The PDK used here is ASAP7 with modified .lib files: the timing, capacitance and power values were changed, while the .lef, .gds and wire RC files are unchanged. All results below are for the modified .lib, and differ from what the original PDK gives.

<file path="src/rtl/floor_req_scheduler.sv">
// -----------------------------------------------------------------------------
// floor_req_scheduler
//
// Collects floor requests from the button decoder into a pending bitmap and
// hands one target floor at a time to the elevator control unit in SCAN
// (elevator) order. Service completion is detected from the control unit's
// floor/open outputs, which also clear the served request.
//
// Ports:
//   clk        in   system clock, rising edge
//   resetN     in   synchronous active-low reset
//   btn_valid  in   one-cycle request strobe
//   btn_floor  in   requested floor (sampled with btn_valid)
//   cur_floor  in   car position from the control unit
//   door_open  in   door-open indication from the control unit
//   req        out  registered target floor for the control unit
//   req_valid  out  high while a target is being served (SERVE_* / DOOR)
//   pending    out  registered outstanding-request bitmap
//   dir_up     out  current/last sweep direction, 1 = up
//   err        out  one-cycle pulse for an out-of-range request
//   btn_cancel in   cancel strobe (only with FLOOR_SCHED_CANCEL_EN)
//
// Configuration macro: FLOOR_SCHED_CANCEL_EN adds btn_cancel; btn_valid with
// btn_cancel clears pending[btn_floor] instead of setting it.
// -----------------------------------------------------------------------------
module floor_req_scheduler #(
    parameter int NUM_FLOORS = 16,
    parameter int FLOOR_BITS = $clog2(NUM_FLOORS)
) (
    input  logic                  clk,
    input  logic                  resetN,
    input  logic                  btn_valid,
    input  logic [FLOOR_BITS-1:0] btn_floor,
    input  logic [FLOOR_BITS-1:0] cur_floor,
    input  logic                  door_open,
    output logic [FLOOR_BITS-1:0] req,
    output logic                  req_valid,
    output logic [NUM_FLOORS-1:0] pending,
    output logic                  dir_up,
    output logic                  err
`ifdef FLOOR_SCHED_CANCEL_EN
    ,
    input  logic                  btn_cancel
`endif
);

    typedef enum logic [1:0] {
        IDLE       = 2'd0,
        SERVE_UP   = 2'd1,
        SERVE_DOWN = 2'd2,
        DOOR       = 2'd3
    } state_t;

    // Result of a pending-bitmap search: found flag plus floor index.
    typedef struct packed {
        logic                  found;
        logic [FLOOR_BITS-1:0] idx;
    } hit_t;

    // One extra bit so NUM_FLOORS itself is representable for the range test.
    localparam logic [FLOOR_BITS:0] FLOOR_LIMIT = (FLOOR_BITS+1)'(NUM_FLOORS);

    // Lowest pending floor above f (or at f when incl is set).
    function automatic hit_t find_above(input logic [NUM_FLOORS-1:0] map,
                                        input logic [FLOOR_BITS-1:0] f,
                                        input logic                  incl);
        hit_t h;
        h.found = 1'b0;
        h.idx   = {FLOOR_BITS{1'b0}};
        // Scan downward so the last hit kept is the lowest one.
        for (int i = NUM_FLOORS - 1; i >= 0; i--) begin
            if (map[i] && ((FLOOR_BITS'(i) > f) || (incl && (FLOOR_BITS'(i) == f)))) begin
                h.found = 1'b1;
                h.idx   = FLOOR_BITS'(i);
            end
        end
        return h;
    endfunction

    // Highest pending floor below f (or at f when incl is set).
    function automatic hit_t find_below(input logic [NUM_FLOORS-1:0] map,
                                        input logic [FLOOR_BITS-1:0] f,
                                        input logic                  incl);
        hit_t h;
        h.found = 1'b0;
        h.idx   = {FLOOR_BITS{1'b0}};
        // Scan upward so the last hit kept is the highest one.
        for (int i = 0; i < NUM_FLOORS; i++) begin
            if (map[i] && ((FLOOR_BITS'(i) < f) || (incl && (FLOOR_BITS'(i) == f)))) begin
                h.found = 1'b1;
                h.idx   = FLOOR_BITS'(i);
            end
        end
        return h;
    endfunction

    // One-hot mask for a floor index; out-of-range indices give all zeros.
    function automatic logic [NUM_FLOORS-1:0] onehot(input logic [FLOOR_BITS-1:0] f);
        logic [NUM_FLOORS-1:0] m;
        for (int i = 0; i < NUM_FLOORS; i++) begin
            m[i] = (FLOOR_BITS'(i) == f);
        end
        return m;
    endfunction

    state_t                state_r;
    logic                  cancel_s;
    logic                  in_range_s;
    logic                  arrive_s;
    logic                  door_hit_s;
    logic                  any_s;
    logic                  choose_up_s;
    logic [FLOOR_BITS-1:0] up_dist_s;
    logic [FLOOR_BITS-1:0] dn_dist_s;
    logic [NUM_FLOORS-1:0] set_mask_s;
    logic [NUM_FLOORS-1:0] clr_mask_s;
    logic [NUM_FLOORS-1:0] pending_nxt_s;
    hit_t                  up_incl_s;
    hit_t                  up_excl_s;
    hit_t                  dn_incl_s;
    hit_t                  dn_excl_s;

`ifdef FLOOR_SCHED_CANCEL_EN
    assign cancel_s = btn_cancel;
`else
    assign cancel_s = 1'b0;
`endif

    // Target search, arrival detection and next pending bitmap.
    always_comb begin
        up_incl_s  = find_above(pending, cur_floor, 1'b1);
        up_excl_s  = find_above(pending, cur_floor, 1'b0);
        dn_incl_s  = find_below(pending, cur_floor, 1'b1);
        dn_excl_s  = find_below(pending, cur_floor, 1'b0);
        any_s      = |pending;
        in_range_s = ({1'b0, btn_floor} < FLOOR_LIMIT);
        arrive_s   = door_open && (cur_floor == req) &&
                     ((state_r == SERVE_UP) || (state_r == SERVE_DOWN));
        // The floor being served with the door open cannot be re-pressed or cancelled.
        door_hit_s = (state_r == DOOR) && (btn_floor == req);

        up_dist_s = up_incl_s.idx - cur_floor;
        dn_dist_s = cur_floor - dn_excl_s.idx;
        // Nearest wins from IDLE; an equal distance resolves upward.
        choose_up_s = up_incl_s.found && (!dn_excl_s.found || (up_dist_s <= dn_dist_s));

        if (btn_valid && in_range_s && !door_hit_s) begin
            if (cancel_s) begin
                set_mask_s = {NUM_FLOORS{1'b0}};
                clr_mask_s = onehot(btn_floor);
            end else begin
                set_mask_s = onehot(btn_floor);
                clr_mask_s = {NUM_FLOORS{1'b0}};
            end
        end else begin
            set_mask_s = {NUM_FLOORS{1'b0}};
            clr_mask_s = {NUM_FLOORS{1'b0}};
        end

        // Clear is applied after set, so an arrival beats a same-floor press.
        if (arrive_s) begin
            pending_nxt_s = (pending | set_mask_s) & ~(clr_mask_s | onehot(req));
        end else begin
            pending_nxt_s = (pending | set_mask_s) & ~clr_mask_s;
        end
    end

    // Scheduler state machine with registered outputs.
    always_ff @(posedge clk) begin
        if (!resetN) begin
            state_r   <= IDLE;
            pending   <= {NUM_FLOORS{1'b0}};
            req       <= {FLOOR_BITS{1'b0}};
            req_valid <= 1'b0;
            dir_up    <= 1'b1;
            err       <= 1'b0;
        end else begin
            pending <= pending_nxt_s;
            err     <= btn_valid && !in_range_s;
            case (state_r)
                IDLE: begin
                    if (!any_s) begin
                        req       <= cur_floor;
                        req_valid <= 1'b0;
                    end else if (choose_up_s) begin
                        state_r   <= SERVE_UP;
                        req       <= up_incl_s.idx;
                        req_valid <= 1'b1;
                        // A request at the current floor keeps the old direction.
                        if (up_incl_s.idx != cur_floor) begin
                            dir_up <= 1'b1;
                        end else begin
                            dir_up <= dir_up;
                        end
                    end else begin
                        state_r   <= SERVE_DOWN;
                        req       <= dn_excl_s.idx;
                        req_valid <= 1'b1;
                        dir_up    <= 1'b0;
                    end
                end
                SERVE_UP: begin
                    if (arrive_s) begin
                        state_r <= DOOR;
                    end else if (up_incl_s.found) begin
                        req <= up_incl_s.idx;
                    end else if (dn_excl_s.found) begin
                        state_r <= SERVE_DOWN;
                        req     <= dn_excl_s.idx;
                        dir_up  <= 1'b0;
                    end else begin
                        state_r   <= IDLE;
                        req       <= cur_floor;
                        req_valid <= 1'b0;
                    end
                end
                SERVE_DOWN: begin
                    if (arrive_s) begin
                        state_r <= DOOR;
                    end else if (dn_incl_s.found) begin
                        req <= dn_incl_s.idx;
                    end else if (up_excl_s.found) begin
                        state_r <= SERVE_UP;
                        req     <= up_excl_s.idx;
                        dir_up  <= 1'b1;
                    end else begin
                        state_r   <= IDLE;
                        req       <= cur_floor;
                        req_valid <= 1'b0;
                    end
                end
                DOOR: begin
                    // req stays frozen until the door reports closed.
                    if (door_open) begin
                        state_r <= DOOR;
                    end else if (dir_up && up_excl_s.found) begin
                        state_r <= SERVE_UP;
                        req     <= up_excl_s.idx;
                    end else if (!dir_up && dn_excl_s.found) begin
                        state_r <= SERVE_DOWN;
                        req     <= dn_excl_s.idx;
                    end else if (any_s && dir_up) begin
                        state_r <= SERVE_DOWN;
                        req     <= dn_incl_s.idx;
                        dir_up  <= 1'b0;
                    end else if (any_s) begin
                        state_r <= SERVE_UP;
                        req     <= up_incl_s.idx;
                        dir_up  <= 1'b1;
                    end else begin
                        state_r   <= IDLE;
                        req       <= cur_floor;
                        req_valid <= 1'b0;
                    end
                end
                default: begin
                    state_r   <= IDLE;
                    req       <= cur_floor;
                    req_valid <= 1'b0;
                end
            endcase
        end
    end

endmodule

</file>
<file path="config.mk">
export PLATFORM = asap7
export DESIGN_NAME = floor_req_scheduler
export DESIGN_NICKNAME = d
export VERILOG_FILES = /design/src/rtl/floor_req_scheduler.sv
export SDC_FILE = /design/constraint.sdc
export NUM_CORES = 1
export LEC_CHECK = 0
export BUFFER_PORTS_ARGS = -buffer_cell BUFx2_ASAP7_75t_R
export CAP_MARGIN = 25
export CORE_ASPECT_RATIO = 0.8
export CORE_UTILIZATION = 40
export CORNER = WC
export DETAILED_ROUTE_END_ITERATION = 7
export GPL_ROUTABILITY_DRIVEN = 0
export HOLD_SLACK_MARGIN = 3.0
export PLACE_DENSITY = 0.68
export SETUP_SLACK_MARGIN = 20.0
export SYNTH_ARGS = -nofsm -noshare
export SYNTH_HDL_FRONTEND = slang
export SYNTH_SLANG_ARGS = --single-unit
export WC_NLDM_LIB_FILES = /design/modified/asap7sc7p5t_AO_RVT_SS_nldm_211120.lib /design/modified/asap7sc7p5t_INVBUF_RVT_SS_nldm_220122.lib /design/modified/asap7sc7p5t_OA_RVT_SS_nldm_211120.lib /design/modified/asap7sc7p5t_SIMPLE_RVT_SS_nldm_211120.lib /design/modified/asap7sc7p5t_SEQ_RVT_SS_nldm_220123.lib
</file>
<file path="constraint.sdc">
# times in ps, capacitances in fF
create_clock -name clk -period 530 [get_ports clk]
set_clock_uncertainty 10 [all_clocks]
set_input_delay 53 -clock clk [delete_from_list [all_inputs] [get_ports clk]]
set_output_delay 53 -clock clk [all_outputs]
set_load 5 [all_outputs]
</file>
<file path="asap7_excerpts/config.mk">
# From asap7/config.mk (excerpt)
# A value set with ?= is a default, which the design's own settings replace.
export DONT_USE_CELLS          = *x1p*_ASAP7* *xp*_ASAP7*
export DONT_USE_CELLS          += SDF* ICG*
export MIN_ROUTING_LAYER       ?= M2
export MIN_CLK_ROUTING_LAYER   ?= M4
export MAX_ROUTING_LAYER       ?= M7
</file>
<file path="asap7_excerpts/tech.lef">
# From asap7/lef/asap7_tech_1x_201209.lef (excerpt)
LAYER M2
  TYPE ROUTING ;
  DIRECTION HORIZONTAL ;
  WIDTH 0.018 ;
  PITCH 0.045 0.036 ;
END M2
LAYER M3
  TYPE ROUTING ;
  DIRECTION VERTICAL ;
  PITCH 0.036 ;
  WIDTH 0.018 ;
END M3
LAYER M4
  TYPE ROUTING ;
  DIRECTION HORIZONTAL ;
  PITCH 0.048 ;
  WIDTH 0.024 ;
END M4
LAYER M5
  TYPE ROUTING ;
  DIRECTION VERTICAL ;
  PITCH 0.048 ;
  WIDTH 0.024 ;
END M5
LAYER M6
  TYPE ROUTING ;
  DIRECTION HORIZONTAL ;
  PITCH 0.064 ;
  WIDTH 0.032 ;
END M6
LAYER M7
  TYPE ROUTING ;
  DIRECTION VERTICAL ;
  PITCH 0.064 ;
  WIDTH 0.032 ;
  TYPE ROUTING ;
  DIRECTION VERTICAL ;
END M7
# From asap7/lef/asap7sc7p5t_28_R_1x_220121a.lef (excerpt)
SITE asap7sc7p5t
  CLASS CORE ;
  SIZE 0.054 BY 0.270 ;
END asap7sc7p5t
</file>
<file path="asap7_excerpts/setRC.tcl">
# From asap7/setRC.tcl (excerpt)
# kohm/um and fF/um, for estimates until the routed wires are extracted.
set_layer_rc -layer M2 -resistance 4.62311E-02 -capacitance 1.84542E-01
set_layer_rc -layer M3 -resistance 3.63251E-02 -capacitance 1.53955E-01
set_layer_rc -layer M4 -resistance 2.03083E-02 -capacitance 1.89434E-01
set_layer_rc -layer M5 -resistance 1.93005E-02 -capacitance 1.71593E-01
set_layer_rc -layer M6 -resistance 1.18619E-02 -capacitance 1.76146E-01
set_layer_rc -layer M7 -resistance 1.25311E-02 -capacitance 1.47030E-01
set_wire_rc -signal -resistance 3.23151E-02 -capacitance 1.73323E-01
set_wire_rc -clock -resistance 5.13971E-02 -capacitance 1.44549E-01
</file>
<file path="asap7_excerpts/modified/cells.lib">
/* modified .lib: these are not the original PDK's values */
/* An excerpt, not the whole library; the values are the modified ones that the flow read. It holds,
   for a selection of cell families, the type with the most total area after synthesis (run 1). It
   also covers part of the worst setup path after layout (run 1). Delay tables are given for some
   arcs of that path, cut to the rows and columns near its slews and loads. Where several tables fit
   an arc's edges, the slowest sets its delay; tables that set no delay on this path are left out.
   The other tables are samples, cut to their first index points. Units and nominal conditions, the
   same in each file, are given once. Everything else is left out. */
/* /design/modified/asap7sc7p5t_AO_RVT_SS_nldm_211120.lib (modified) */
library (asap7sc7p5t_AO_RVT_SS_nldm_211120) {
  delay_model : table_lookup;
  capacitive_load_unit (1,ff);
  leakage_power_unit : "1pW";
  time_unit : "1ps";
  voltage_unit : "1V";
  nom_voltage : 0.63;
  lu_table_template (delay_template_7x7_x1) {
    variable_1 : input_net_transition;
    variable_2 : total_output_net_capacitance;
  }
  power_lut_template (power_template_7x7_x1) {
    variable_1 : input_transition_time;
    variable_2 : total_output_net_capacitance;
  }
  cell (AO21x1_ASAP7_75t_R) {
    area : 0.08748;
    leakage_power () {
      value : 1084.99;
    }
    pin (Y) {
      direction : output;
      function : "(A1 * A2) + (B)";
      max_capacitance : 46.08;
      internal_power () {
        related_pin : "B";
        when : "(!A1 * !A2)";
        rise_power (power_template_7x7_x1) {
          index_1 ("5, 10");
          index_2 ("0.72, 1.44");
          values ( \
            "0.160181, 0.165435", \
            "0.155541, 0.160999" \
          );
        }
      }
    }
    pin (A1) {
      direction : input;
      capacitance : 0.360154;
    }
    pin (A2) {
      direction : input;
      capacitance : 0.369776;
    }
    pin (B) {
      direction : input;
      capacitance : 0.370399;
    }
  }
  cell (AOI211x1_ASAP7_75t_R) {
    area : 0.17496;
    pin (Y) {
      direction : output;
      function : "(!A1 * !B * !C) + (!A2 * !B * !C)";
      max_capacitance : 46.08;
      timing () {
        related_pin : "A2";
        timing_sense : negative_unate;
        timing_type : combinational;
        cell_fall (delay_template_7x7_x1) {
          index_1 ("40, 80, 160");
          index_2 ("1.44, 2.88");
          values ( \
            "32.6804, 43.4275", \
            "43.3473, 55.3169", \
            "58.8444, 74.7435" \
          );
        }
      }
    }
    pin (A1) {
      direction : input;
      capacitance : 0.532512;
    }
    pin (A2) {
      direction : input;
      capacitance : 0.590003;
    }
    pin (B) {
      direction : input;
      capacitance : 0.574081;
    }
    pin (C) {
      direction : input;
      capacitance : 0.633086;
    }
  }
}
/* /design/modified/asap7sc7p5t_INVBUF_RVT_SS_nldm_220122.lib (modified) */
library (asap7sc7p5t_INVBUF_RVT_SS_nldm_211120) {
  lu_table_template (delay_template_7x7_x1) {
    variable_1 : input_net_transition;
    variable_2 : total_output_net_capacitance;
  }
  cell (BUFx2_ASAP7_75t_R) {
    area : 0.0729;
    leakage_power () {
      value : 1546.44;
    }
    pin (Y) {
      direction : output;
      function : "A";
      max_capacitance : 92.16;
    }
    pin (A) {
      direction : input;
      capacitance : 0.369745;
    }
  }
  cell (BUFx6f_ASAP7_75t_R) {
    area : 0.1458;
    pin (Y) {
      direction : output;
      function : "A";
      max_capacitance : 184.32;
      timing () {
        related_pin : "A";
        timing_sense : positive_unate;
        timing_type : combinational;
        cell_fall (delay_template_7x7_x1) {
          index_1 ("10, 20, 40, 80");
          index_2 ("2.88, 5.76");
          values ( \
            "17.9808, 20.3366", \
            "20.4538, 22.8567", \
            "25.339, 27.7583", \
            "32.5327, 35.1339" \
          );
        }
      }
    }
    pin (A) {
      direction : input;
      capacitance : 0.817045;
    }
  }
  cell (INVx1_ASAP7_75t_R) {
    area : 0.04374;
    leakage_power () {
      value : 579.87;
    }
    pin (Y) {
      direction : output;
      function : "!A";
      max_capacitance : 46.08;
      timing () {
        related_pin : "A";
        timing_sense : negative_unate;
        timing_type : combinational;
        cell_rise (delay_template_7x7_x1) {
          index_1 ("5, 10, 20");
          index_2 ("0.72, 1.44");
          values ( \
            "5.66354, 8.33528", \
            "6.67213, 9.36231", \
            "8.6697, 11.4164" \
          );
        }
      }
    }
    pin (A) {
      direction : input;
      capacitance : 0.486163;
    }
  }
}
/* /design/modified/asap7sc7p5t_OA_RVT_SS_nldm_211120.lib (modified) */
library (asap7sc7p5t_OA_RVT_SS_nldm_211120) {
  lu_table_template (delay_template_7x7_x1) {
    variable_1 : input_net_transition;
    variable_2 : total_output_net_capacitance;
  }
  power_lut_template (power_template_7x7_x1) {
    variable_1 : input_transition_time;
    variable_2 : total_output_net_capacitance;
  }
  cell (OA211x2_ASAP7_75t_R) {
    area : 0.11664;
    leakage_power () {
      value : 1481.52;
    }
    pin (Y) {
      direction : output;
      function : "(A1 * B * C) + (A2 * B * C)";
      max_capacitance : 92.16;
      internal_power () {
        related_pin : "C";
        when : "(!A1 * A2 * B)";
        rise_power (power_template_7x7_x1) {
          index_1 ("5, 10, 20");
          index_2 ("1.44, 2.88");
          values ( \
            "0.197559, 0.202737", \
            "0.196631, 0.201823", \
            "0.194995, 0.2006" \
          );
        }
      }
    }
    pin (A1) {
      direction : input;
      capacitance : 0.425367;
    }
    pin (A2) {
      direction : input;
      capacitance : 0.452519;
    }
    pin (B) {
      direction : input;
      capacitance : 0.343045;
    }
    pin (C) {
      direction : input;
      capacitance : 0.352647;
    }
  }
  cell (OA33x2_ASAP7_75t_R) {
    area : 0.1458;
    pin (Y) {
      direction : output;
      function : "(A1 * B1) + (A1 * B2) + (A1 * B3) + (A2 * B1) + (A2 * B2) + (A2 * B3) + (A3 * B1) + (A3 * B2) + (A3 * B3)";
      max_capacitance : 92.16;
      timing () {
        related_pin : "B2";
        timing_sense : positive_unate;
        timing_type : combinational;
        when : "(A1 * !A2 * !A3 * !B1 * !B3)";
        cell_fall (delay_template_7x7_x1) {
          index_1 ("20, 40, 80");
          index_2 ("1.44, 2.88, 5.76");
          values ( \
            "62.2698, 69.6177, 81.0088", \
            "66.686, 73.8873, 85.3995", \
            "75.6, 82.9495, 94.3492" \
          );
        }
      }
    }
    pin (A1) {
      direction : input;
      capacitance : 0.446942;
    }
    pin (A2) {
      direction : input;
      capacitance : 0.420446;
    }
    pin (A3) {
      direction : input;
      capacitance : 0.47846;
    }
    pin (B1) {
      direction : input;
      capacitance : 0.476894;
    }
    pin (B2) {
      direction : input;
      capacitance : 0.458351;
    }
    pin (B3) {
      direction : input;
      capacitance : 0.510682;
    }
  }
}
/* /design/modified/asap7sc7p5t_SIMPLE_RVT_SS_nldm_211120.lib (modified) */
library (asap7sc7p5t_SIMPLE_RVT_SS_nldm_211120) {
  lu_table_template (delay_template_7x7_x1) {
    variable_1 : input_net_transition;
    variable_2 : total_output_net_capacitance;
  }
  cell (AND2x2_ASAP7_75t_R) {
    area : 0.08748;
    leakage_power () {
      value : 1987.44;
    }
    pin (Y) {
      direction : output;
      function : "(A * B)";
      max_capacitance : 92.16;
      timing () {
        related_pin : "A";
        timing_sense : positive_unate;
        timing_type : combinational;
        cell_rise (delay_template_7x7_x1) {
          index_1 ("5, 10");
          index_2 ("1.44, 2.88, 5.76");
          values ( \
            "25.4984, 30.6112, 39.6162", \
            "26.7834, 31.8936, 40.9049" \
          );
        }
      }
    }
    pin (A) {
      direction : input;
      capacitance : 0.349047;
    }
    pin (B) {
      direction : input;
      capacitance : 0.382503;
    }
  }
  cell (FAx1_ASAP7_75t_R) {
    area : 0.20412;
    leakage_power () {
      value : 2902.81;
    }
    pin (CON) {
      direction : output;
      function : "(!A * !B) + (!A * !CI) + (!B * !CI)";
      max_capacitance : 46.08;
      timing () {
        related_pin : "A";
        timing_sense : negative_unate;
        timing_type : combinational;
        cell_rise (delay_template_7x7_x1) {
          index_1 ("5, 10");
          index_2 ("0.72, 1.44");
          values ( \
            "16.834, 22.2193", \
            "17.8173, 23.2191" \
          );
        }
      }
    }
    pin (SN) {
      direction : output;
      function : "(A * B * !CI) + (A * !B * CI) + (!A * B * CI) + (!A * !B * !CI)";
      max_capacitance : 46.08;
    }
    pin (A) {
      direction : input;
      capacitance : 1.22744;
    }
    pin (B) {
      direction : input;
      capacitance : 1.34303;
    }
    pin (CI) {
      direction : input;
      capacitance : 1.01915;
    }
  }
  cell (NAND2x1_ASAP7_75t_R) {
    area : 0.08748;
    leakage_power () {
      value : 622.139;
    }
    pin (Y) {
      direction : output;
      function : "(!A) + (!B)";
      max_capacitance : 46.08;
      timing () {
        related_pin : "A";
        timing_sense : negative_unate;
        timing_type : combinational;
        cell_rise (delay_template_7x7_x1) {
          index_1 ("5, 10, 20");
          index_2 ("0.72, 1.44, 2.88");
          values ( \
            "11.6241, 15.3099, 22.5263", \
            "12.9009, 16.6184, 23.8647", \
            "15.6481, 19.343, 26.5896" \
          );
        }
      }
    }
    pin (A) {
      direction : input;
      capacitance : 0.934148;
    }
    pin (B) {
      direction : input;
      capacitance : 0.933688;
    }
  }
  cell (NOR2x1_ASAP7_75t_R) {
    area : 0.08748;
    leakage_power () {
      value : 1271.38;
    }
    pin (Y) {
      direction : output;
      function : "(!A * !B)";
      max_capacitance : 46.08;
      timing () {
        related_pin : "B";
        timing_sense : negative_unate;
        timing_type : combinational;
        cell_rise (delay_template_7x7_x1) {
          index_1 ("10, 20, 40, 80");
          index_2 ("0.72, 1.44");
          values ( \
            "14.5752, 19.7232", \
            "17.8349, 22.9469", \
            "22.1327, 29.0109", \
            "27.4496, 36.496" \
          );
        }
      }
    }
    pin (A) {
      direction : input;
      capacitance : 0.667546;
    }
    pin (B) {
      direction : input;
      capacitance : 0.678514;
    }
  }
  cell (OR2x2_ASAP7_75t_R) {
    area : 0.08748;
    leakage_power () {
      value : 1649.88;
    }
    pin (Y) {
      direction : output;
      function : "(A) + (B)";
      max_capacitance : 92.16;
    }
    pin (A) {
      direction : input;
      capacitance : 0.473034;
    }
    pin (B) {
      direction : input;
      capacitance : 0.486821;
    }
  }
  cell (OR4x1_ASAP7_75t_R) {
    area : 0.10206;
    pin (Y) {
      direction : output;
      function : "(A) + (B) + (C) + (D)";
      max_capacitance : 46.08;
      timing () {
        related_pin : "A";
        timing_sense : positive_unate;
        timing_type : combinational;
        cell_fall (delay_template_7x7_x1) {
          index_1 ("10, 20, 40");
          index_2 ("0.72, 1.44, 2.88, 5.76");
          values ( \
            "29.8892, 33.6192, 39.5771, 49.433", \
            "30.8981, 34.6175, 40.5802, 50.4618", \
            "33.771, 37.4844, 43.4354, 53.3018" \
          );
        }
      }
    }
    pin (A) {
      direction : input;
      capacitance : 0.553988;
    }
    pin (B) {
      direction : input;
      capacitance : 0.50988;
    }
    pin (C) {
      direction : input;
      capacitance : 0.505853;
    }
    pin (D) {
      direction : input;
      capacitance : 0.524946;
    }
  }
  cell (TIELOx1_ASAP7_75t_R) {
    area : 0.04374;
    leakage_power () {
      value : 0.929536;
    }
    pin (L) {
      direction : output;
      function : "0";
    }
  }
  cell (XNOR2x1_ASAP7_75t_R) {
    area : 0.17496;
    pin (Y) {
      direction : output;
      function : "(A * B) + (!A * !B)";
      max_capacitance : 46.08;
      timing () {
        related_pin : "A";
        timing_sense : negative_unate;
        timing_type : combinational;
        when : "!B";
        cell_rise (delay_template_7x7_x1) {
          index_1 ("5, 10, 20");
          index_2 ("1.44, 2.88, 5.76");
          values ( \
            "11.25, 16.6485, 27.2964", \
            "12.0514, 17.4812, 28.1165", \
            "13.8789, 19.3354, 30.0166" \
          );
        }
      }
    }
    pin (A) {
      direction : input;
      capacitance : 1.40703;
    }
    pin (B) {
      direction : input;
      capacitance : 1.41594;
    }
  }
  cell (XNOR2x2_ASAP7_75t_R) {
    area : 0.16038;
    leakage_power () {
      value : 1639.98;
    }
    pin (Y) {
      direction : output;
      function : "(A * B) + (!A * !B)";
      max_capacitance : 92.16;
    }
    pin (A) {
      direction : input;
      capacitance : 0.911213;
    }
    pin (B) {
      direction : input;
      capacitance : 0.867379;
    }
  }
}
/* /design/modified/asap7sc7p5t_SEQ_RVT_SS_nldm_220123.lib (modified) */
library (asap7sc7p5t_SEQ_RVT_SS_nldm_220123) {
  lu_table_template (delay_template_7x7) {
    variable_1 : input_net_transition;
    variable_2 : total_output_net_capacitance;
  }
  power_lut_template (passive_power_template_7x1) {
    variable_1 : input_transition_time;
  }
  cell (DFFHQNx1_ASAP7_75t_R) {
    area : 0.2916;
    leakage_power () {
      value : 2298.22;
    }
    pin (QN) {
      direction : output;
      function : "IQN";
      max_capacitance : 46.08;
      timing () {
        related_pin : "CLK";
        timing_sense : non_unate;
        timing_type : rising_edge;
        cell_fall (delay_template_7x7) {
          index_1 ("10, 20, 40");
          index_2 ("0.72, 1.44");
          values ( \
            "55.1898, 61.6669", \
            "58.0125, 64.4895", \
            "63.3411, 69.8151" \
          );
        }
      }
    }
    pin (CLK) {
      direction : input;
      capacitance : 0.442172;
      internal_power () {
        when : "(!D * !QN)";
        fall_power (passive_power_template_7x1) {
          index_1 ("5, 10, 20");
          values ( \
            "0.685979, 0.682782, 0.676555" \
          );
        }
      }
    }
    pin (D) {
      direction : input;
      capacitance : 0.519479;
    }
    ff (IQN,IQNN) {
      clocked_on : "CLK";
      next_state : "!D";
    }
  }
}
</file>
Results with the modified .lib:
Word-level counts from Yosys, hierarchy flattened
Cells that the tools add are included.
Widths: inputs -> output; s select.
{"block": "word_totals", "ff_bits": 24, "inputBits": 12, "wordCells": 344}
{"block": "classes", "addsub": 2, "magnitude_cmp": 31, "n_eq_ne": 69, "mux": 120, "bitwise": 3, "n_reduce_logical": 114}
{"op": "$mux 5", "count": 62}
{"op": "$eq 4x4->1 const A", "count": 24}
{"op": "$logic_and 1x1->1", "count": 70}
{"op": "$mux 4", "count": 13}
{"op": "$eq 3x4->1 const A", "count": 12}
{"op": "$gt 4x4->1 const A", "count": 8}
{"op": "$logic_or 1x1->1", "count": 32}
{"op": "$mux 16", "count": 2}
{"op": "$lt 4x4->1 const A", "count": 7}
{"op": "$mux 1", "count": 28}
{"op": "$ne 2x2->1 const B", "count": 14}
{"op": "$eq 2x4->1 const A", "count": 6}
{"op": "$mux 2", "count": 11}
{"op": "$and 16x16->16", "count": 1}
{"op": "$gt 3x4->1 const A", "count": 4}
{"op": "$lt 3x4->1 const A", "count": 4}
{"op": "$not 16->16", "count": 1}
{"op": "$or 16x16->16", "count": 1}
{"op": "$pmux 4 s4", "count": 1}
{"op": "$reduce_or 16->1", "count": 1}
{"op": "$eq 1x4->1 const A", "count": 3}
{"op": "$logic_not 4->1", "count": 3}
{"op": "$reduce_and 12->1", "count": 1}
{"op": "$reduce_and 11->1", "count": 1}
{"op": "17 further kinds", "count": 29}

Logic depth before layout (Yosys ltp)
Gate-level depths: netlist (run 1).
{"block": "depth", "ltp_word": 26, "ltp_mapped": 20, "depth_no_buf": 15}

Worst setup path before layout (run 1)
Ideal clock, no wire load.
{"block": "synth_timing", "path_kind": "input port to flip-flop", "from": "in cur_floor[3]", "to": "reg req[0]", "setup_time_ps": 5.7, "t_arrival_ps": 557.9, "required_time_ps": 514.3, "slack_ps": -43.6, "cell_stages": 19, "cell_sequence": "BUFx6f > BUFx12f > BUFx2 > AOI211x1 > OA22x2 > AO21x1 > AOI21x1 > OR2x2 > AO21x1 > INVx1 > FAx1 > OR2x2 > OA221x2 > AO221x1 > BUFx6f > AND3x1 > OA31x2 > OA211x2 > BUFx6f"}
{"block": "synth_between", "elab_chain_len": 26, "word_cells_on_any_way": 228}
{"element": "start, declared", "line": "34", "source": "input logic [FLOOR_BITS-1:0] cur_floor,"}
{"element": "$gt 4x4->1 / $eq 4x4->1 (equally long branches)"}
{"element": "$logic_or 1x1->1", "line": "72", "source": "if (map[i] && ((FLOOR_BITS'(i) > f) || (incl && (FLOOR_BITS'(i) == f)))) begin"}
{"element": "$logic_and 1x1->1", "line": "72"}
{"element": "$mux 5 (16 in series)", "line": "72"}
{"element": "$sub 4x4->4", "line": "142", "source": "up_dist_s = up_incl_s.idx - cur_floor;"}
{"element": "$le 4x4->1", "line": "145", "source": "choose_up_s = up_incl_s.found && (!dn_excl_s.found || (up_dist_s <= dn_dist_s));"}
{"element": "$logic_or 1x1->1", "line": "145"}
{"element": "$logic_and 1x1->1", "line": "145"}
{"element": "$mux 4", "line": "185", "source": "end else if (choose_up_s) begin"}
{"element": "$mux 4", "line": "182", "source": "if (!any_s) begin"}
{"element": "$pmux 4 s4", "line": "180", "source": "case (state_r)"}
{"element": "end signal, assigned", "line": "183", "source": "req <= cur_floor;"}
{"element": "end signal, assigned", "line": "187", "source": "req <= up_incl_s.idx;"}
{"element": "end signal, assigned", "line": "197", "source": "req <= dn_excl_s.idx;"}
{"element": "end, declared", "line": "36", "source": "output logic [FLOOR_BITS-1:0] req,"}
Several ways; a longest one is shown, not always the timed one. The select of a mux whose other input is x is not followed.
A chain may end at the register's enable or synchronous reset.

Worst setup path in the final report (run 1)
{"block": "layout_timing", "from": "reg pending[11]", "to": "reg state_r[1]"}
{"block": "layout_between", "elab_chain_len": 20, "word_cells_on_any_way": 60}
{"element": "start, declared", "line": "38", "source": "output logic [NUM_FLOORS-1:0] pending,"}
{"element": "start signal, assigned", "line": "172", "source": "pending <= {NUM_FLOORS{1'b0}};"}
{"element": "start signal, assigned", "line": "178", "source": "pending <= pending_nxt_s;"}
{"element": "$logic_and 1x1->1", "line": "72"}
{"element": "$mux 5 (12 in series)", "line": "72"}
{"element": "$sub 4x4->4", "line": "142"}
{"element": "$le 4x4->1", "line": "145"}
{"element": "$logic_or 1x1->1", "line": "145"}
{"element": "$logic_and 1x1->1", "line": "145"}
{"element": "$mux 2", "line": "185"}
{"element": "$mux 2", "line": "182"}
{"element": "$pmux 2 s4", "line": "180"}
{"element": "end signal, assigned", "line": "186", "source": "state_r <= SERVE_UP;"}
{"element": "end signal, assigned", "line": "196", "source": "state_r <= SERVE_DOWN;"}
{"element": "end signal, assigned", "line": "204", "source": "state_r <= DOOR;"}
{"element": "end, declared", "line": "106", "source": "state_t state_r;"}
Several ways; a longest one is shown, not always the timed one. The select of a mux whose other input is x is not followed.

Cells and area after synthesis (run 1), for the excerpt's cell types
{"lib_cell": "DFFHQNx1", "count": 24, "total_area_um2": 6.998}
{"lib_cell": "AO21x1", "count": 66, "total_area_um2": 5.774}
{"lib_cell": "OA211x2", "count": 32, "total_area_um2": 3.732}
{"lib_cell": "NAND2x1", "count": 40, "total_area_um2": 3.499}
{"lib_cell": "BUFx2", "count": 45, "total_area_um2": 3.280}
{"lib_cell": "AND2x2", "count": 35, "total_area_um2": 3.062}
{"lib_cell": "INVx1", "count": 52, "total_area_um2": 2.274}
{"lib_cell": "OR2x2", "count": 25, "total_area_um2": 2.187}
{"lib_cell": "NOR2x1", "count": 23, "total_area_um2": 2.012}
{"lib_cell": "AOI211x1", "count": 8, "total_area_um2": 1.400}
{"lib_cell": "XNOR2x2", "count": 6, "total_area_um2": 0.962}
{"lib_cell": "OR4x1", "count": 7, "total_area_um2": 0.714}
{"lib_cell": "FAx1", "count": 3, "total_area_um2": 0.612}
{"lib_cell": "BUFx6f", "count": 3, "total_area_um2": 0.437}
{"lib_cell": "XNOR2x1", "count": 1, "total_area_um2": 0.175}
{"lib_cell": "OA33x2", "count": 1, "total_area_um2": 0.146}
{"lib_cell": "TIELOx1", "count": 1, "total_area_um2": 0.044}
{"lib_cell": "types not in the excerpt (28)", "count": 192, "total_area_um2": 22.759}
{"lib_cell": "all cells", "count": 564, "total_area_um2": 60.070}

Slew, load and delay along the final worst setup path (run 1)
Extracted parasitics: loads include the wires, and delays are computed at the effective capacitance, not at the whole load.
{"block": "layout_path_start", "path_kind": "flip-flop to flip-flop", "launch_clk_at_ps": 54.2}
{"lib_cell": "DFFHQNx1", "arc": "CLK -> QN", "edge_in_out": "rise -> fall", "wire_delay_in_ps": 0.0, "input_transition_ps": 28.5, "load_cap_fF": 0.87, "arc_delay_ps": 61.6, "out_arrival_ps": 115.9}
{"lib_cell": "BUFx6f", "arc": "A -> Y", "edge_in_out": "fall -> fall", "wire_delay_in_ps": 0.1, "input_transition_ps": 25.0, "load_cap_fF": 2.86, "arc_delay_ps": 21.6, "out_arrival_ps": 137.5}
{"lib_cell": "AO22x2", "arc": "A2 -> Y", "edge_in_out": "fall -> fall", "wire_delay_in_ps": 0.4, "input_transition_ps": 8.8, "load_cap_fF": 1.50, "arc_delay_ps": 33.9, "out_arrival_ps": 171.8}
{"lib_cell": "OA22x2", "arc": "B2 -> Y", "edge_in_out": "fall -> fall", "wire_delay_in_ps": 0.1, "input_transition_ps": 15.5, "load_cap_fF": 1.04, "arc_delay_ps": 42.1, "out_arrival_ps": 214.1}
{"lib_cell": "OA211x2", "arc": "B -> Y", "edge_in_out": "fall -> fall", "wire_delay_in_ps": 0.1, "input_transition_ps": 16.9, "load_cap_fF": 2.19, "arc_delay_ps": 61.5, "out_arrival_ps": 275.7}
{"lib_cell": "BUFx6f", "arc": "A -> Y", "edge_in_out": "fall -> fall", "wire_delay_in_ps": 0.2, "input_transition_ps": 29.1, "load_cap_fF": 1.55, "arc_delay_ps": 21.6, "out_arrival_ps": 297.5}
{"lib_cell": "OA21x2", "arc": "A1 -> Y", "edge_in_out": "fall -> fall", "wire_delay_in_ps": 0.1, "input_transition_ps": 7.3, "load_cap_fF": 0.59, "arc_delay_ps": 34.8, "out_arrival_ps": 332.4}
{"lib_cell": "OR4x1", "arc": "A -> Y", "edge_in_out": "fall -> fall", "wire_delay_in_ps": 0.0, "input_transition_ps": 13.9, "load_cap_fF": 1.59, "arc_delay_ps": 34.5, "out_arrival_ps": 366.9}
{"lib_cell": "OA21x2", "arc": "A1 -> Y", "edge_in_out": "fall -> fall", "wire_delay_in_ps": 0.2, "input_transition_ps": 18.8, "load_cap_fF": 1.53, "arc_delay_ps": 41.1, "out_arrival_ps": 408.3}
{"lib_cell": "XNOR2x1", "arc": "A -> Y", "edge_in_out": "fall -> rise", "wire_delay_in_ps": 0.1, "input_transition_ps": 18.7, "load_cap_fF": 2.00, "arc_delay_ps": 15.6, "out_arrival_ps": 424.0}
{"lib_cell": "AO221x1", "arc": "A1 -> Y", "edge_in_out": "rise -> rise", "wire_delay_in_ps": 0.3, "input_transition_ps": 23.5, "load_cap_fF": 3.37, "arc_delay_ps": 52.6, "out_arrival_ps": 476.9}
{"lib_cell": "AOI211x1", "arc": "A2 -> Y", "edge_in_out": "rise -> fall", "wire_delay_in_ps": 0.4, "input_transition_ps": 49.1, "load_cap_fF": 1.95, "arc_delay_ps": 38.9, "out_arrival_ps": 516.3}
{"lib_cell": "OA33x2", "arc": "B2 -> Y", "edge_in_out": "fall -> fall", "wire_delay_in_ps": 0.2, "input_transition_ps": 47.8, "load_cap_fF": 0.74, "arc_delay_ps": 64.9, "out_arrival_ps": 581.3}
{"lib_cell": "NOR2x1", "arc": "B -> Y", "edge_in_out": "fall -> rise", "wire_delay_in_ps": 0.0, "input_transition_ps": 24.0, "load_cap_fF": 0.73, "arc_delay_ps": 18.7, "out_arrival_ps": 600.1}
{"block": "layout_capture", "t_arrival_ps": 600.1, "required_time_ps": 560.1, "slack_ps": -40.1}

Results with the modified .lib:
==> tab_implementation.tex, run 1 <==
\begin{tabular}{lr}
\hline
Metric & Value \\
\hline
\multicolumn{2}{l}{\textbf{Outcome}} \\
Status & finished, violations left \\
Violated checks & setup timing \\
\multicolumn{2}{l}{\textbf{Clocking}} \\
Clk buf depth & 2 \\
Number of buffers added by the clock tree synthesis step & 3 \\
Clock tree from TritonCTS & done \\
Max H-tree Level & 1 \\
Clock sink count & 24 \\
Post-cts hold buffer count & 0 \\
Clock-pin slew on the worst setup and hold paths & 31 ps \\
CTS root buf & BUFx4\_ASAP7\_75t\_R \\
Worst-skew pair later-pin latency & 56 ps \\
\multicolumn{2}{l}{\textbf{Timing}} \\
Worst-case headroom to the max-slew limit & 0.681 \\
Slew at the pin closest to its max-slew limit & 102 ps \\
Number of endpoints with negative hold slack in the final report & 0 \\
Final min period & 570 ps \\
Final-report setup violation count & 7 \\
Fraction of the cycle the final worst path needs & 1.08 \\
Slew Viols, Final & 0 \\
Total negative slack for setup checks & -231 ps \\
Final Hold Slack & 36.1 ps \\
Highest Clock Rate & 1750 MHz \\
PnR worst setup slack & -40.1 ps \\
Unrepaired setup endpoints after global routing & yes \\
\multicolumn{2}{l}{\textbf{Die}} \\
Site row count & 40 \\
Placeable Area & 148 um\^{}2 \\
Overall die area & 204 um\^{}2 \\
Initial Utilization & 0.407 \\
Boundary Pins & 35 \\
Vertical die dimension & 13.0 um \\
Die span in x & 15.7 um \\
\multicolumn{2}{l}{\textbf{Worst setup path}} \\
Critical path start-end classification & reg2reg \\
Cells on worst reg2reg path & 13 \\
Cell family contributing the most delay on the critical path & compound AO/OA/AOI/OAI gates \\
Launch point of the critical path & pending[11]\$\_SDFF\_PN0\_ \\
Worst setup path end & state\_r[1]\$\_SDFFE\_PN0P\_ \\
Critical Path AT & 600 ps \\
Worst path max stage delay & 65 ps \\
Crit. End Element & flop \\
Slowest stage cell, crit path & OA33x2\_ASAP7\_75t\_R \\
Capture instance of the worst register-to-register path & state\_r[1]\$\_SDFFE\_PN0P\_ \\
Logic depth of the worst path, buffers included & 13 \\
Register-to-register setup slack & -40 ps \\
Startpoint type of the worst setup path & flop \\
Reg2Reg Launch Point & pending[11]\$\_SDFF\_PN0\_ \\
Required time at the worst-slack endpoint & 560 ps \\
Biggest fanout along the worst timing path & 5 \\
Buffers plus inverters on the worst setup path & 2 \\
Cells traversed along the worst timing path & BUFx6f -> AO22x2 -> OA22x2 -> OA211x2 -> BUFx6f -> OA21x2 -> OR4x1 -> OA21x2 -> XNOR2x1 -> AO221x1 -> AOI211x1 -> OA33x2 -> NOR2x1 \\
\multicolumn{2}{l}{\textbf{Logic synthesis}} \\
Top-count cell post-synth & AO21x1\_ASAP7\_75t\_R \\
Compound-gate portion of the synthesized area & 0.420 \\
Top post-synthesis cells by count & AO21x1\_ASAP7\_75t\_R, INVx1\_ASAP7\_75t\_R, BUFx2\_ASAP7\_75t\_R, NAND2x1\_ASAP7\_75t\_R \\
Simple-Gate Fraction of Synth Area & 0.304 \\
Post-synthesis share of cell area spent on full adders, half adders and majority gates & 0.0124 \\
Number of distinct library cells after synthesis & 45 \\
Combinational family with the most area after synthesis & compound AO/OA/AOI/OAI gates \\
Seq cells post-synth & 24 \\
Async set-reset flop share out of synthesis & 0 \\
Cells after Synth & 564 \\
Yosys top cell area share & 0.117 \\
Xor and xnor fraction of the mapped netlist area & 0.0243 \\
Post-synthesis net count & 579 \\
Main synth FF type & DFFHQNx1\_ASAP7\_75t\_R \\
Mean instance size in the synthesized netlist & 0.107 um\^{}2 \\
Sequential-to-total area share from yosys stat & 0.117 \\
Leading area contributor after synthesis & DFFHQNx1\_ASAP7\_75t\_R \\
Syn. warnings & 1 \\
Cell area after technology mapping & 60.1 um\^{}2 \\
Biggest area contributors in the synthesized netlist & DFFHQNx1\_ASAP7\_75t\_R, AO21x1\_ASAP7\_75t\_R, OA211x2\_ASAP7\_75t\_R \\
\multicolumn{2}{l}{\textbf{Global routing}} \\
Pin count of the biggest net entering global routing & 25 \\
Global-route congestion overflow total & 0 \\
First-pass GRT wire length & 2780 um \\
Overall fraction of global-route tracks in use & 0.106 \\
Via count of the first global-routing pass & 5404 \\
\multicolumn{2}{l}{\textbf{Pwr}} \\
Worst IR Drop VDD & 2390 uV \\
P per Cell Area & 4810 mW/mm\^{}2 \\
Leakage power figure & 974 nW \\
\multicolumn{2}{l}{\textbf{Flow run}} \\
Max-cap violation count & 0 \\
\multicolumn{2}{l}{\textbf{Min path}} \\
Class of the worst hold path & in2reg \\
Number of stages on the worst hold path & 2 \\
\multicolumn{2}{l}{\textbf{Finish}} \\
Fraction of final layout cells with drive strength greater than 1 & 0.465 \\
Net count, final & 665 \\
Antenna cells & 0 \\
Area delta synth->final & 26.2\% \\
Final standard cell count with taps included and fillers excluded & 729 \\
Number of inserted filler cells in the final layout & 732 \\
\multicolumn{2}{l}{\textbf{Detailed routing}} \\
Violation count after the first detailed-routing iteration & 157 \\
Vias post-DR & 6038 \\
Post-detailed-route count of antenna-violating nets & 0 \\
Drc violations & 0 \\
Drt pass-1 iters & 4 \\
Detail-routed via count per cell & 8.28 \\
Average wire length per cell after detail routing & 2.49 um \\
Final wirelength & 1820 um \\
\multicolumn{2}{l}{\textbf{Place}} \\
Post-detail-place hpwl & 1490 um \\
Port-buffer cells & 33 \\
Placed cells & 721 \\
\hline
\end{tabular}
[where the power goes]
group / internal, W / switching (W)
Clock: 0.0000106 / 0.0000136
Sequential: 0.0000804 / 0.0000103
Combinational: 0.000162 / 0.0000869
Total: 0.000253 / 0.000111
[worst reg2reg max path, stage by stage, from the launching register on]
cell	delay, ps
DFFHQNx1_ASAP7_75t_R	62
BUFx6f_ASAP7_75t_R	22
AO22x2_ASAP7_75t_R	34
OA22x2_ASAP7_75t_R	42
OA211x2_ASAP7_75t_R	62
BUFx6f_ASAP7_75t_R	22
OA21x2_ASAP7_75t_R	35
OR4x1_ASAP7_75t_R	35
OA21x2_ASAP7_75t_R	41
XNOR2x1_ASAP7_75t_R	16
AO221x1_ASAP7_75t_R	53
AOI211x1_ASAP7_75t_R	39
OA33x2_ASAP7_75t_R	65
NOR2x1_ASAP7_75t_R	19
[sequential cells by signal, indices dropped and copies added (netlist names)]
signal,count
dir_up,1
req,4
state_r,2
req_valid,1
pending,16
[worst min-delay path by stage]
stage | startpoint | endpoint | slack, ps
3_5_place_dp | req_valid$_SDFFE_PN0P_ | req_valid$_SDFFE_PN0P_ | 75
2_1_floorplan | resetN | state_r[1]$_SDFFE_PN0P_ | 50
3_3_place_gp | req_valid$_SDFFE_PN0P_ | req_valid$_SDFFE_PN0P_ | 75
6_report | resetN | state_r[0]$_SDFFE_PN0P_ | 36
4_1_cts | resetN | state_r[0]$_SDFFE_PN0P_ | 36
5_1_grt | resetN | state_r[0]$_SDFFE_PN0P_ | 38
[layout by cell type, fill, tap and decap left out, drive strengths merged, types with 9 or more instances in the layout]
cell    count
AND4       14
AND3       27
NOR2       23
AO32       12
DFFHQN     24
AND2       35
BUF       143
OA21       35
AO221      13
AOI21      12
OR2        25
NAND2      40
OAI21       9
OR3        19
AO21       66
INV        53
OA211      32
[per-layer routing]
| layer | GRT usage | share of wire | wire [um] |
|---|---|---|---|
| M7 | 0 | 0 | 0 |
| M3 | 0.209 | 0.46 | 834 |
| M6 | 0 | 0.0028 | 5 |
| M4 | 0.0372 | 0.16 | 297 |
| M2 | 0.256 | 0.35 | 637 |
| M5 | 0.0126 | 0.023 | 41 |
[repair_timing]
action,CTS,global route
hold endpoints to repair,0,0
pin swaps,15,5
gates cloned,0,0
endpoints found under the setup margin,7,7
setup buffers,4,0
gates resized for setup,1,0
[cell type report]
| cell class | instances | area [um^2] | area share |
|---|---|---|---|
| multi-input combinational | 428 | 45.8 | 0.604 |
| clock buffer | 3 | 0.306 | 0.00404 |
| sequential | 24 | 7.00 | 0.0923 |
| inverter | 52 | 2.29 | 0.0302 |
| clock inverter | 1 | 0.0875 | 0.00115 |
| tie | 1 | 0.0437 | 0.000577 |
| timing repair buffer | 140 | 18.0 | 0.237 |
| tap | 80 | 2.33 | 0.0308 |
[cells by family after synthesis]
family / Yosys count
DFF: 24
xor gates and xnor gates: 9
other: 1
and+or+nand+nor: 199
adders and majority gates: 4
AOI/OAI and AO/OA: 216
buffers and inverters: 111
[per-stage QoR]
| step | util | setup slack, ps | total power, W | area (um^2) |
|---|---|---|---|---|
| after floorplan | - | -38.0 | 0.000290 | 60.3 |
| after global placement | 0.507 | -70.6 | 0.000336 | 74.8 |
| after detailed placement | 0.507 | -77.1 | 0.000338 | 74.8 |
| after CTS | 0.514 | -37.8 | 0.000363 | 75.8 |
| after global routing | 0.514 | -51.5 | 0.000374 | 75.8 |
| final | 0.514 | -40.1 | 0.000365 | 75.8 |
Note: power is estimated with default switching activity, not from simulation.
==> run 2, diff against run 1 <==
--- a/config.mk
+++ b/config.mk
@@ -13,7 +13,7 @@
 export DETAILED_ROUTE_END_ITERATION = 7
 export GPL_ROUTABILITY_DRIVEN = 0
 export HOLD_SLACK_MARGIN = 3.0
-export PLACE_DENSITY = 0.68
+export PLACE_DENSITY = 0.66
 export SETUP_SLACK_MARGIN = 20.0
 export SYNTH_ARGS = -nofsm -noshare
 export SYNTH_HDL_FRONTEND = slang
==> constraint.sdc (replaced) <==
# times in ps, capacitances in fF
create_clock -name clk -period 658 [get_ports clk]
set_clock_uncertainty 10 [all_clocks]
set_input_delay 65.8 -clock clk [delete_from_list [all_inputs] [get_ports clk]]
set_output_delay 65.8 -clock clk [all_outputs]
set_load 5 [all_outputs]
Results with the modified .lib:
==> run 2 against run 1 <==
Compared with the run above:
- the run now ends clean
- first-iteration DRC count up 59%
- maximum frequency down 4.3%
- non-clock buffer count down 92
- combinational power down 33%
- via count down 8.1%
- largest cell class unchanged
- largest power group unchanged
==> tab_implementation.tex, run 2 (same netlist as run 1, synthesis figures left out) <==
\begin{tabular}{lr}
\hline
Metric & Value \\
\hline
\multicolumn{2}{l}{\textbf{Place}} \\
Post-detail-place hpwl & 1330 um \\
Port-buffer cells & 33 \\
\multicolumn{2}{l}{\textbf{Clocking}} \\
CTS root buf & BUFx4\_ASAP7\_75t\_R \\
Buffers inserted during post-CTS setup optimization & 0 \\
Clock tree from TritonCTS & done \\
Worst-skew pair later-pin latency & 56 ps \\
Post-cts hold buffer count & 0 \\
Number of buffers added by the clock tree synthesis step & 3 \\
Clock sink count & 24 \\
Max H-tree Level & 1 \\
Clk buf depth & 2 \\
Clock-pin slew on the worst setup and hold paths & 31 ps \\
\# resized after CTS & 0 \\
\multicolumn{2}{l}{\textbf{Timing}} \\
Worst-case headroom to the max-slew limit & 0.584 \\
Fraction of the cycle the final worst path needs & 0.905 \\
Slew at the pin closest to its max-slew limit & 133 ps \\
Final Hold Slack & 45.5 ps \\
Total negative slack for setup checks & 0 ps \\
Slew Viols, Final & 0 \\
Unrepaired setup endpoints after global routing & no \\
Final min period & 596 ps \\
Highest Clock Rate & 1680 MHz \\
Number of endpoints with negative hold slack in the final report & 0 \\
Final-report setup violation count & 0 \\
\multicolumn{2}{l}{\textbf{Finish}} \\
Most common cell after layout, fill and taps aside & AO21x1\_ASAP7\_75t\_R \\
Register containing the most flip-flops in the final layout & pending \\
Number of inserted filler cells in the final layout & 764 \\
Area delta synth->final & 3.76\% \\
Flip-flop count of the largest register, all copies and words added & 16 \\
Top library cells by usage in the layout, fill and taps aside & AO21x1\_ASAP7\_75t\_R, INVx1\_ASAP7\_75t\_R, NAND2x1\_ASAP7\_75t\_R, OA21x2\_ASAP7\_75t\_R, AND2x2\_ASAP7\_75t\_R \\
Footprint of the multi-input gates & 45.7 um\^{}2 \\
Seq. cell area & 7.00 um\^{}2 \\
Net count, final & 573 \\
Fraction of final layout cells with drive strength greater than 1 & 0.372 \\
Largest registers & pending (16), req (4), state\_r (2) \\
Antenna cells & 0 \\
\multicolumn{2}{l}{\textbf{Worst setup path}} \\
Worst path max stage delay & 86 ps \\
Crit. End Element & flop \\
Startpoint type of the worst setup path & flop \\
Critical Path AT & 626 ps \\
Biggest fanout along the worst timing path & 7 \\
Required time at the worst-slack endpoint & 688 ps \\
Cell family contributing the most delay on the critical path & compound AO/OA/AOI/OAI gates \\
Slowest stage cell, crit path & DFFHQNx1\_ASAP7\_75t\_R \\
Cells traversed along the worst timing path & AO22x2 -> OA22x2 -> OA211x2 -> NOR2x1 -> AND2x2 -> INVx1 -> FAx1 -> OR2x2 -> OA221x2 -> AO221x1 -> AOI211x1 -> OA33x2 -> NOR2x1 \\
Buffers plus inverters on the worst setup path & 1 \\
Critical path start-end classification & reg2reg \\
Top cell by count, worst path & NOR2x1\_ASAP7\_75t\_R \\
\multicolumn{2}{l}{\textbf{Global routing}} \\
Via count of the first global-routing pass & 4861 \\
Global-route congestion overflow total & 0 \\
First-pass GRT wire length & 2510 um \\
Overall fraction of global-route tracks in use & 0.0962 \\
Pin count of the biggest net entering global routing & 27 \\
\multicolumn{2}{l}{\textbf{Detailed routing}} \\
Drc violations & 0 \\
Detail-routed via count per cell & 8.71 \\
Violation count after the first detailed-routing iteration & 249 \\
Post-detailed-route count of antenna-violating nets & 0 \\
M3 wire len & 715 um \\
WL M2 & 621 um \\
Vias post-DR & 5546 \\
Average wire length per cell after detail routing & 2.60 um \\
DR WL M4 & 286 um \\
Drt pass-1 iters & 4 \\
Final wirelength & 1660 um \\
\multicolumn{2}{l}{\textbf{Die}} \\
Site row count & 40 \\
Boundary Pins & 35 \\
Die span in x & 15.7 um \\
Vertical die dimension & 13.0 um \\
Placeable Area & 148 um\^{}2 \\
Overall die area & 204 um\^{}2 \\
Initial Utilization & 0.407 \\
\multicolumn{2}{l}{\textbf{Min path}} \\
Class of the worst hold path & in2reg \\
\multicolumn{2}{l}{\textbf{Outcome}} \\
Status & finished clean \\
\multicolumn{2}{l}{\textbf{Flow run}} \\
Max-cap violation count & 0 \\
\multicolumn{2}{l}{\textbf{Pwr}} \\
Worst IR Drop VDD & 1630 uV \\
P per Cell Area & 4260 mW/mm\^{}2 \\
Leakage power figure & 642 nW \\
\hline
\end{tabular}
## run 2: changes by cell type in the layout (fill, tap and decap cells not counted), sizes merged
cell | before | now
BUF | 143 | 51
## run 2: report_power, final
| group | switching [W] | total, W | leakage [nW] | internal, W |
|---|---|---|---|---|
| Sequential | 0.0000130 | 0.0000778 | 46.4 | 0.0000648 |
| Clock | 0.0000110 | 0.0000195 | 5.22 | 0.00000850 |
| Combinational | 0.0000610 | 0.000168 | 590 | 0.000107 |
## run 2: worst register-to-register path: stages (launching register included)
cell and delay [ps]:
DFFHQNx1_ASAP7_75t_R 86, AO22x2_ASAP7_75t_R 45, OA22x2_ASAP7_75t_R 40, OA211x2_ASAP7_75t_R 65
NOR2x1_ASAP7_75t_R 20, AND2x2_ASAP7_75t_R 33, INVx1_ASAP7_75t_R 10, FAx1_ASAP7_75t_R 36
OR2x2_ASAP7_75t_R 22, OA221x2_ASAP7_75t_R 30, AO221x1_ASAP7_75t_R 51, AOI211x1_ASAP7_75t_R 45
OA33x2_ASAP7_75t_R 68, NOR2x1_ASAP7_75t_R 20
## run 2: cell type report
class	count	area share
tap	80	0.0374
clock inverter	1	0.00140
clock buffer	3	0.00491
sequential	24	0.112
tie	1	0.000702
timing repair buffer	48	0.0737
multi-input combinational	428	0.733
inverter	52	0.0365
## run 2: path summary, 6_finish.rpt
kind	to	depth (start not counted)	slack, ps	from
max reg2reg	state_r[1]$_SDFFE_PN0P_	13	62	pending[11]$_SDFF_PN0_
min reg2reg	req_valid$_SDFFE_PN0P_	2	76	req_valid$_SDFFE_PN0P_
min	state_r[0]$_SDFFE_PN0P_	2	45	resetN
max	state_r[1]$_SDFFE_PN0P_	13	62	pending[11]$_SDFF_PN0_
## run 2: per-stage QoR
step                setup WS [ps]  total power [W]   util  std cells  area [um^2]
CTS                          66.7         0.000264  0.422        637         62.3
floorplan                    71.6         0.000233      -        564         60.1
global placement             29.7         0.000245  0.420        633         61.9
global route                 40.4         0.000272  0.422        637         62.3
finish                       62.5         0.000266  0.422        637         62.3
detailed placement           26.4         0.000246  0.420        633         61.9
## run 2: per-layer routing
metal,track usage,share of wire
M5,0.0165,0.019
M6,0,0
M3,0.176,0.43
M4,0.0312,0.17
M7,0,0
M2,0.245,0.38
==> run 3, diff against run 2 <==
--- a/config.mk
+++ b/config.mk
@@ -5,6 +5,7 @@
 export SDC_FILE = /design/constraint.sdc
 export NUM_CORES = 1
 export LEC_CHECK = 0
+export ABC_AREA = 1
 export BUFFER_PORTS_ARGS = -buffer_cell BUFx2_ASAP7_75t_R
 export CAP_MARGIN = 25
 export CORE_ASPECT_RATIO = 0.8
@@ -15,6 +16,7 @@
 export HOLD_SLACK_MARGIN = 3.0
 export PLACE_DENSITY = 0.66
 export SETUP_SLACK_MARGIN = 20.0
+export SKIP_CTS_REPAIR_TIMING = 1
 export SYNTH_ARGS = -nofsm -noshare
 export SYNTH_HDL_FRONTEND = slang
 export SYNTH_SLANG_ARGS = --single-unit
Results with the modified .lib:
==> run 3 against run 2 <==
Compared with the run above:
- routed wire length fell by 8.5%
- critical path depth increased by 17
- global-route usage down 0.55 points
- clock power rose by 2%
==> tab_implementation.tex, run 3 <==
\begin{tabular}{lr}
\hline
Metric & Value \\
\hline
\multicolumn{2}{l}{\textbf{Pwr}} \\
Worst IR Drop VDD & 1870 uV \\
P per Cell Area & 4310 mW/mm\^{}2 \\
Leakage power figure & 648 nW \\
\multicolumn{2}{l}{\textbf{Finish}} \\
Flip-flop count of the largest register, all copies and words added & 16 \\
Number of inserted filler cells in the final layout & 806 \\
Seq. cell area & 7.00 um\^{}2 \\
Top library cells by usage in the layout, fill and taps aside & INVx1\_ASAP7\_75t\_R, NOR2x1\_ASAP7\_75t\_R, AOI21x1\_ASAP7\_75t\_R, OR3x1\_ASAP7\_75t\_R, OA21x2\_ASAP7\_75t\_R \\
Antenna cells & 0 \\
Largest registers & pending (16), req (4), state\_r (2) \\
Area of all placed cells without fillers & 63.6 um\^{}2 \\
Footprint of the multi-input gates & 41.7 um\^{}2 \\
Area delta synth->final & 5.92\% \\
Register containing the most flip-flops in the final layout & pending \\
Net count, final & 679 \\
Fraction of final layout cells with drive strength greater than 1 & 0.229 \\
Most common cell after layout, fill and taps aside & INVx1\_ASAP7\_75t\_R \\
\multicolumn{2}{l}{\textbf{Global routing}} \\
First-pass GRT wire length & 2370 um \\
Via count of the first global-routing pass & 4767 \\
Pin count of the biggest net entering global routing & 24 \\
Global-route congestion overflow total & 0 \\
Overall fraction of global-route tracks in use & 0.0906 \\
\multicolumn{2}{l}{\textbf{Logic synthesis}} \\
Yosys top cell area share & 0.130 \\
Top-count cell post-synth & INVx1\_ASAP7\_75t\_R \\
Cells after Synth & 655 \\
Cell area after technology mapping & 60.1 um\^{}2 \\
Mean instance size in the synthesized netlist & 0.0917 um\^{}2 \\
Seq cells post-synth & 24 \\
Biggest area contributors in the synthesized netlist & AOI21x1\_ASAP7\_75t\_R, INVx1\_ASAP7\_75t\_R, DFFHQNx1\_ASAP7\_75t\_R \\
Post-synthesis net count & 670 \\
Syn. warnings & 1 \\
Number of distinct library cells after synthesis & 35 \\
Async set-reset flop share out of synthesis & 0 \\
Sequential-to-total area share from yosys stat & 0.117 \\
Top post-synthesis cells by count & INVx1\_ASAP7\_75t\_R, NOR2x1\_ASAP7\_75t\_R, AOI21x1\_ASAP7\_75t\_R, OR3x1\_ASAP7\_75t\_R, OA21x2\_ASAP7\_75t\_R \\
Main synth FF type & DFFHQNx1\_ASAP7\_75t\_R \\
Leading area contributor after synthesis & AOI21x1\_ASAP7\_75t\_R \\
\multicolumn{2}{l}{\textbf{Timing}} \\
Slew at the pin closest to its max-slew limit & 124 ps \\
Unrepaired setup endpoints after global routing & no \\
Highest Clock Rate & 1680 MHz \\
PnR worst setup slack & 62.7 ps \\
Final-report setup violation count & 0 \\
Fraction of the cycle the final worst path needs & 0.905 \\
Slew Viols, Final & 0 \\
Worst-case headroom to the max-slew limit & 0.614 \\
Total negative slack for setup checks & 0 ps \\
Number of endpoints with negative hold slack in the final report & 0 \\
Final min period & 595 ps \\
\multicolumn{2}{l}{\textbf{Min path}} \\
Class of the worst hold path & in2reg \\
Number of stages on the worst hold path & 3 \\
\multicolumn{2}{l}{\textbf{Worst setup path}} \\
Biggest fanout along the worst timing path & 12 \\
Crit. End Element & flop \\
Cell family contributing the most delay on the critical path & compound AO/OA/AOI/OAI gates \\
Logic depth of the worst path, buffers included & 30 \\
Startpoint type of the worst setup path & input pin \\
Cells on worst reg2reg path & 27 \\
Worst path max stage delay & 57 ps \\
Required time at the worst-slack endpoint & 690 ps \\
Buffers plus inverters on the worst setup path & 12 \\
Critical path start-end classification & in2reg \\
Top cell by count, worst path & INVx1\_ASAP7\_75t\_R \\
Critical Path AT & 627 ps \\
Slowest stage cell, crit path & AOI211x1\_ASAP7\_75t\_R \\
\multicolumn{2}{l}{\textbf{Die}} \\
Site row count & 40 \\
Overall die area & 203 um\^{}2 \\
Die span in x & 15.7 um \\
Initial Utilization & 0.407 \\
Boundary Pins & 35 \\
Placeable Area & 148 um\^{}2 \\
Vertical die dimension & 13.0 um \\
\multicolumn{2}{l}{\textbf{Clocking}} \\
Number of buffers added by the clock tree synthesis step & 3 \\
Clock tree from TritonCTS & done \\
Worst-skew pair later-pin latency & 55 ps \\
Clock-pin slew on the worst setup and hold paths & 32 ps \\
Max H-tree Level & 1 \\
CTS root buf & BUFx4\_ASAP7\_75t\_R \\
Clock sink count & 24 \\
Clk buf depth & 2 \\
\multicolumn{2}{l}{\textbf{Place}} \\
Cell area reported after detailed placement & 63.2 um\^{}2 \\
Placement-stage worst setup slack & 10.6 ps \\
Post-detail-place hpwl & 1260 um \\
Port-buffer cells & 33 \\
\multicolumn{2}{l}{\textbf{Outcome}} \\
Status & finished clean \\
\multicolumn{2}{l}{\textbf{Flow run}} \\
Max-cap violation count & 0 \\
\multicolumn{2}{l}{\textbf{Detailed routing}} \\
Detail-routed via count per cell & 7.02 \\
Vias post-DR & 5217 \\
Violation count after the first detailed-routing iteration & 84 \\
Drc violations & 0 \\
Final wirelength & 1520 um \\
Drt pass-1 iters & 4 \\
Post-detailed-route count of antenna-violating nets & 0 \\
Average wire length per cell after detail routing & 2.04 um \\
\hline
\end{tabular}
==> run 3: cell types whose count changed in the layout (fill, tap and decap cells not counted), moves of 7 or more <==
cell	previous run	this run
AOI21x1_ASAP7_75t_R	12	67
OR2x2_ASAP7_75t_R	25	4
OR3x1_ASAP7_75t_R	19	53
NOR2x1_ASAP7_75t_R	23	71
AO32x1_ASAP7_75t_R	12	0
AND4x1_ASAP7_75t_R	14	4
OA21x2_ASAP7_75t_R	35	49
OAI21x1_ASAP7_75t_R	9	2
NOR2x2_ASAP7_75t_R	0	8
AO21x1_ASAP7_75t_R	66	17
OA211x2_ASAP7_75t_R	32	5
AND2x2_ASAP7_75t_R	35	12
AO221x1_ASAP7_75t_R	13	2
INVx1_ASAP7_75t_R	52	172
==> run 3: cell type report <==
cell class | count | area share
clock buffers | 3 | 0.00481
clock inverters | 1 | 0.00138
inverters | 180 | 0.126
multi-input cells | 409 | 0.655
flip-flops and latches | 24 | 0.110
well taps | 80 | 0.0367
tie cells | 1 | 0.000688
repair buffers | 45 | 0.0653
==> run 3: kinds of logic (layout without fill, tap and decap cells) <==
| kind of cell | after synthesis | in the layout | share of synthesized area |
|---|---|---|---|
| adders and majority gates | 4 | 4 | 0.0124 |
| other | 1 | 1 | 0.000728 |
| xor gates and xnor gates | 11 | 11 | 0.0299 |
| and+or+nand+nor | 239 | 239 | 0.365 |
| AOI/OAI and AO/OA | 155 | 155 | 0.286 |
| DFF | 24 | 24 | 0.117 |
| buffers and inverters | 221 | 229 | 0.189 |
==> run 3: layer usage <==
metal	wire length, um	part of all wire	up-vias	global-route usage
M1	-	-	2039	-
M2	614	0.41	2723	0.232
M3	663	0.44	421	0.170
M4	210	0.14	34	0.0258
M5	27	0.018	0	0.0120
M6	0	0	0	0
M7	0	0	-	0
==> run 3: worst register-to-register path, stage delays in order (launching register included) <==
cell	delay, ps
DFFHQNx1_ASAP7_75t_R	87
AOI21x1_ASAP7_75t_R	34
INVx1_ASAP7_75t_R	10
AOI21x1_ASAP7_75t_R	13
INVx1_ASAP7_75t_R	8
AOI21x1_ASAP7_75t_R	12
INVx1_ASAP7_75t_R	8
AOI21x1_ASAP7_75t_R	12
INVx1_ASAP7_75t_R	8
AOI21x1_ASAP7_75t_R	12
INVx1_ASAP7_75t_R	8
AOI21x1_ASAP7_75t_R	12
INVx1_ASAP7_75t_R	8
AOI21x1_ASAP7_75t_R	12
INVx1_ASAP7_75t_R	7
AOI21x1_ASAP7_75t_R	20
NAND2x1_ASAP7_75t_R	18
INVx1_ASAP7_75t_R	11
FAx1_ASAP7_75t_R	54
OA21x2_ASAP7_75t_R	49
INVx1_ASAP7_75t_R	7
OR2x2_ASAP7_75t_R	15
AOI21x1_ASAP7_75t_R	17
AOI211x1_ASAP7_75t_R	57
NAND2x1_ASAP7_75t_R	20
AOI21x1_ASAP7_75t_R	15
INVx1_ASAP7_75t_R	12
NAND2x2_ASAP7_75t_R	12
==> run 3: per-stage QoR <==
stage	util	total power [W]	instances	hold WS, ps
after global placement	0.428	0.000254	739	80.2
after floorplan	-	0.000234	655	75.5
after CTS	0.431	0.000273	743	44.5
after detailed placement	0.428	0.000254	739	82.9
after global routing	0.431	0.000283	743	48.0
final	0.431	0.000274	743	43.4
==> run 3: final timing paths <==
| kind | startpoint | endpoint | slack, ps |
|---|---|---|---|
| max reg2reg | pending[14]$_SDFF_PN0_ | dir_up$_SDFFE_PN1P_ | 79 |
| max | cur_floor[2] | dir_up$_SDFFE_PN1P_ | 63 |
| min | resetN | state_r[1]$_SDFFE_PN0P_ | 43 |
| min reg2reg | state_r[1]$_SDFFE_PN0P_ | state_r[1]$_SDFFE_PN0P_ | 85 |
==> run 3: power by group <==
group	internal, W	switching [W]	total, W
Sequential	0.0000673	0.0000106	0.0000779
Clock	0.00000851	0.0000114	0.0000199
Combinational	0.0000992	0.0000763	0.000176
Total	0.000175	0.0000983	0.000274
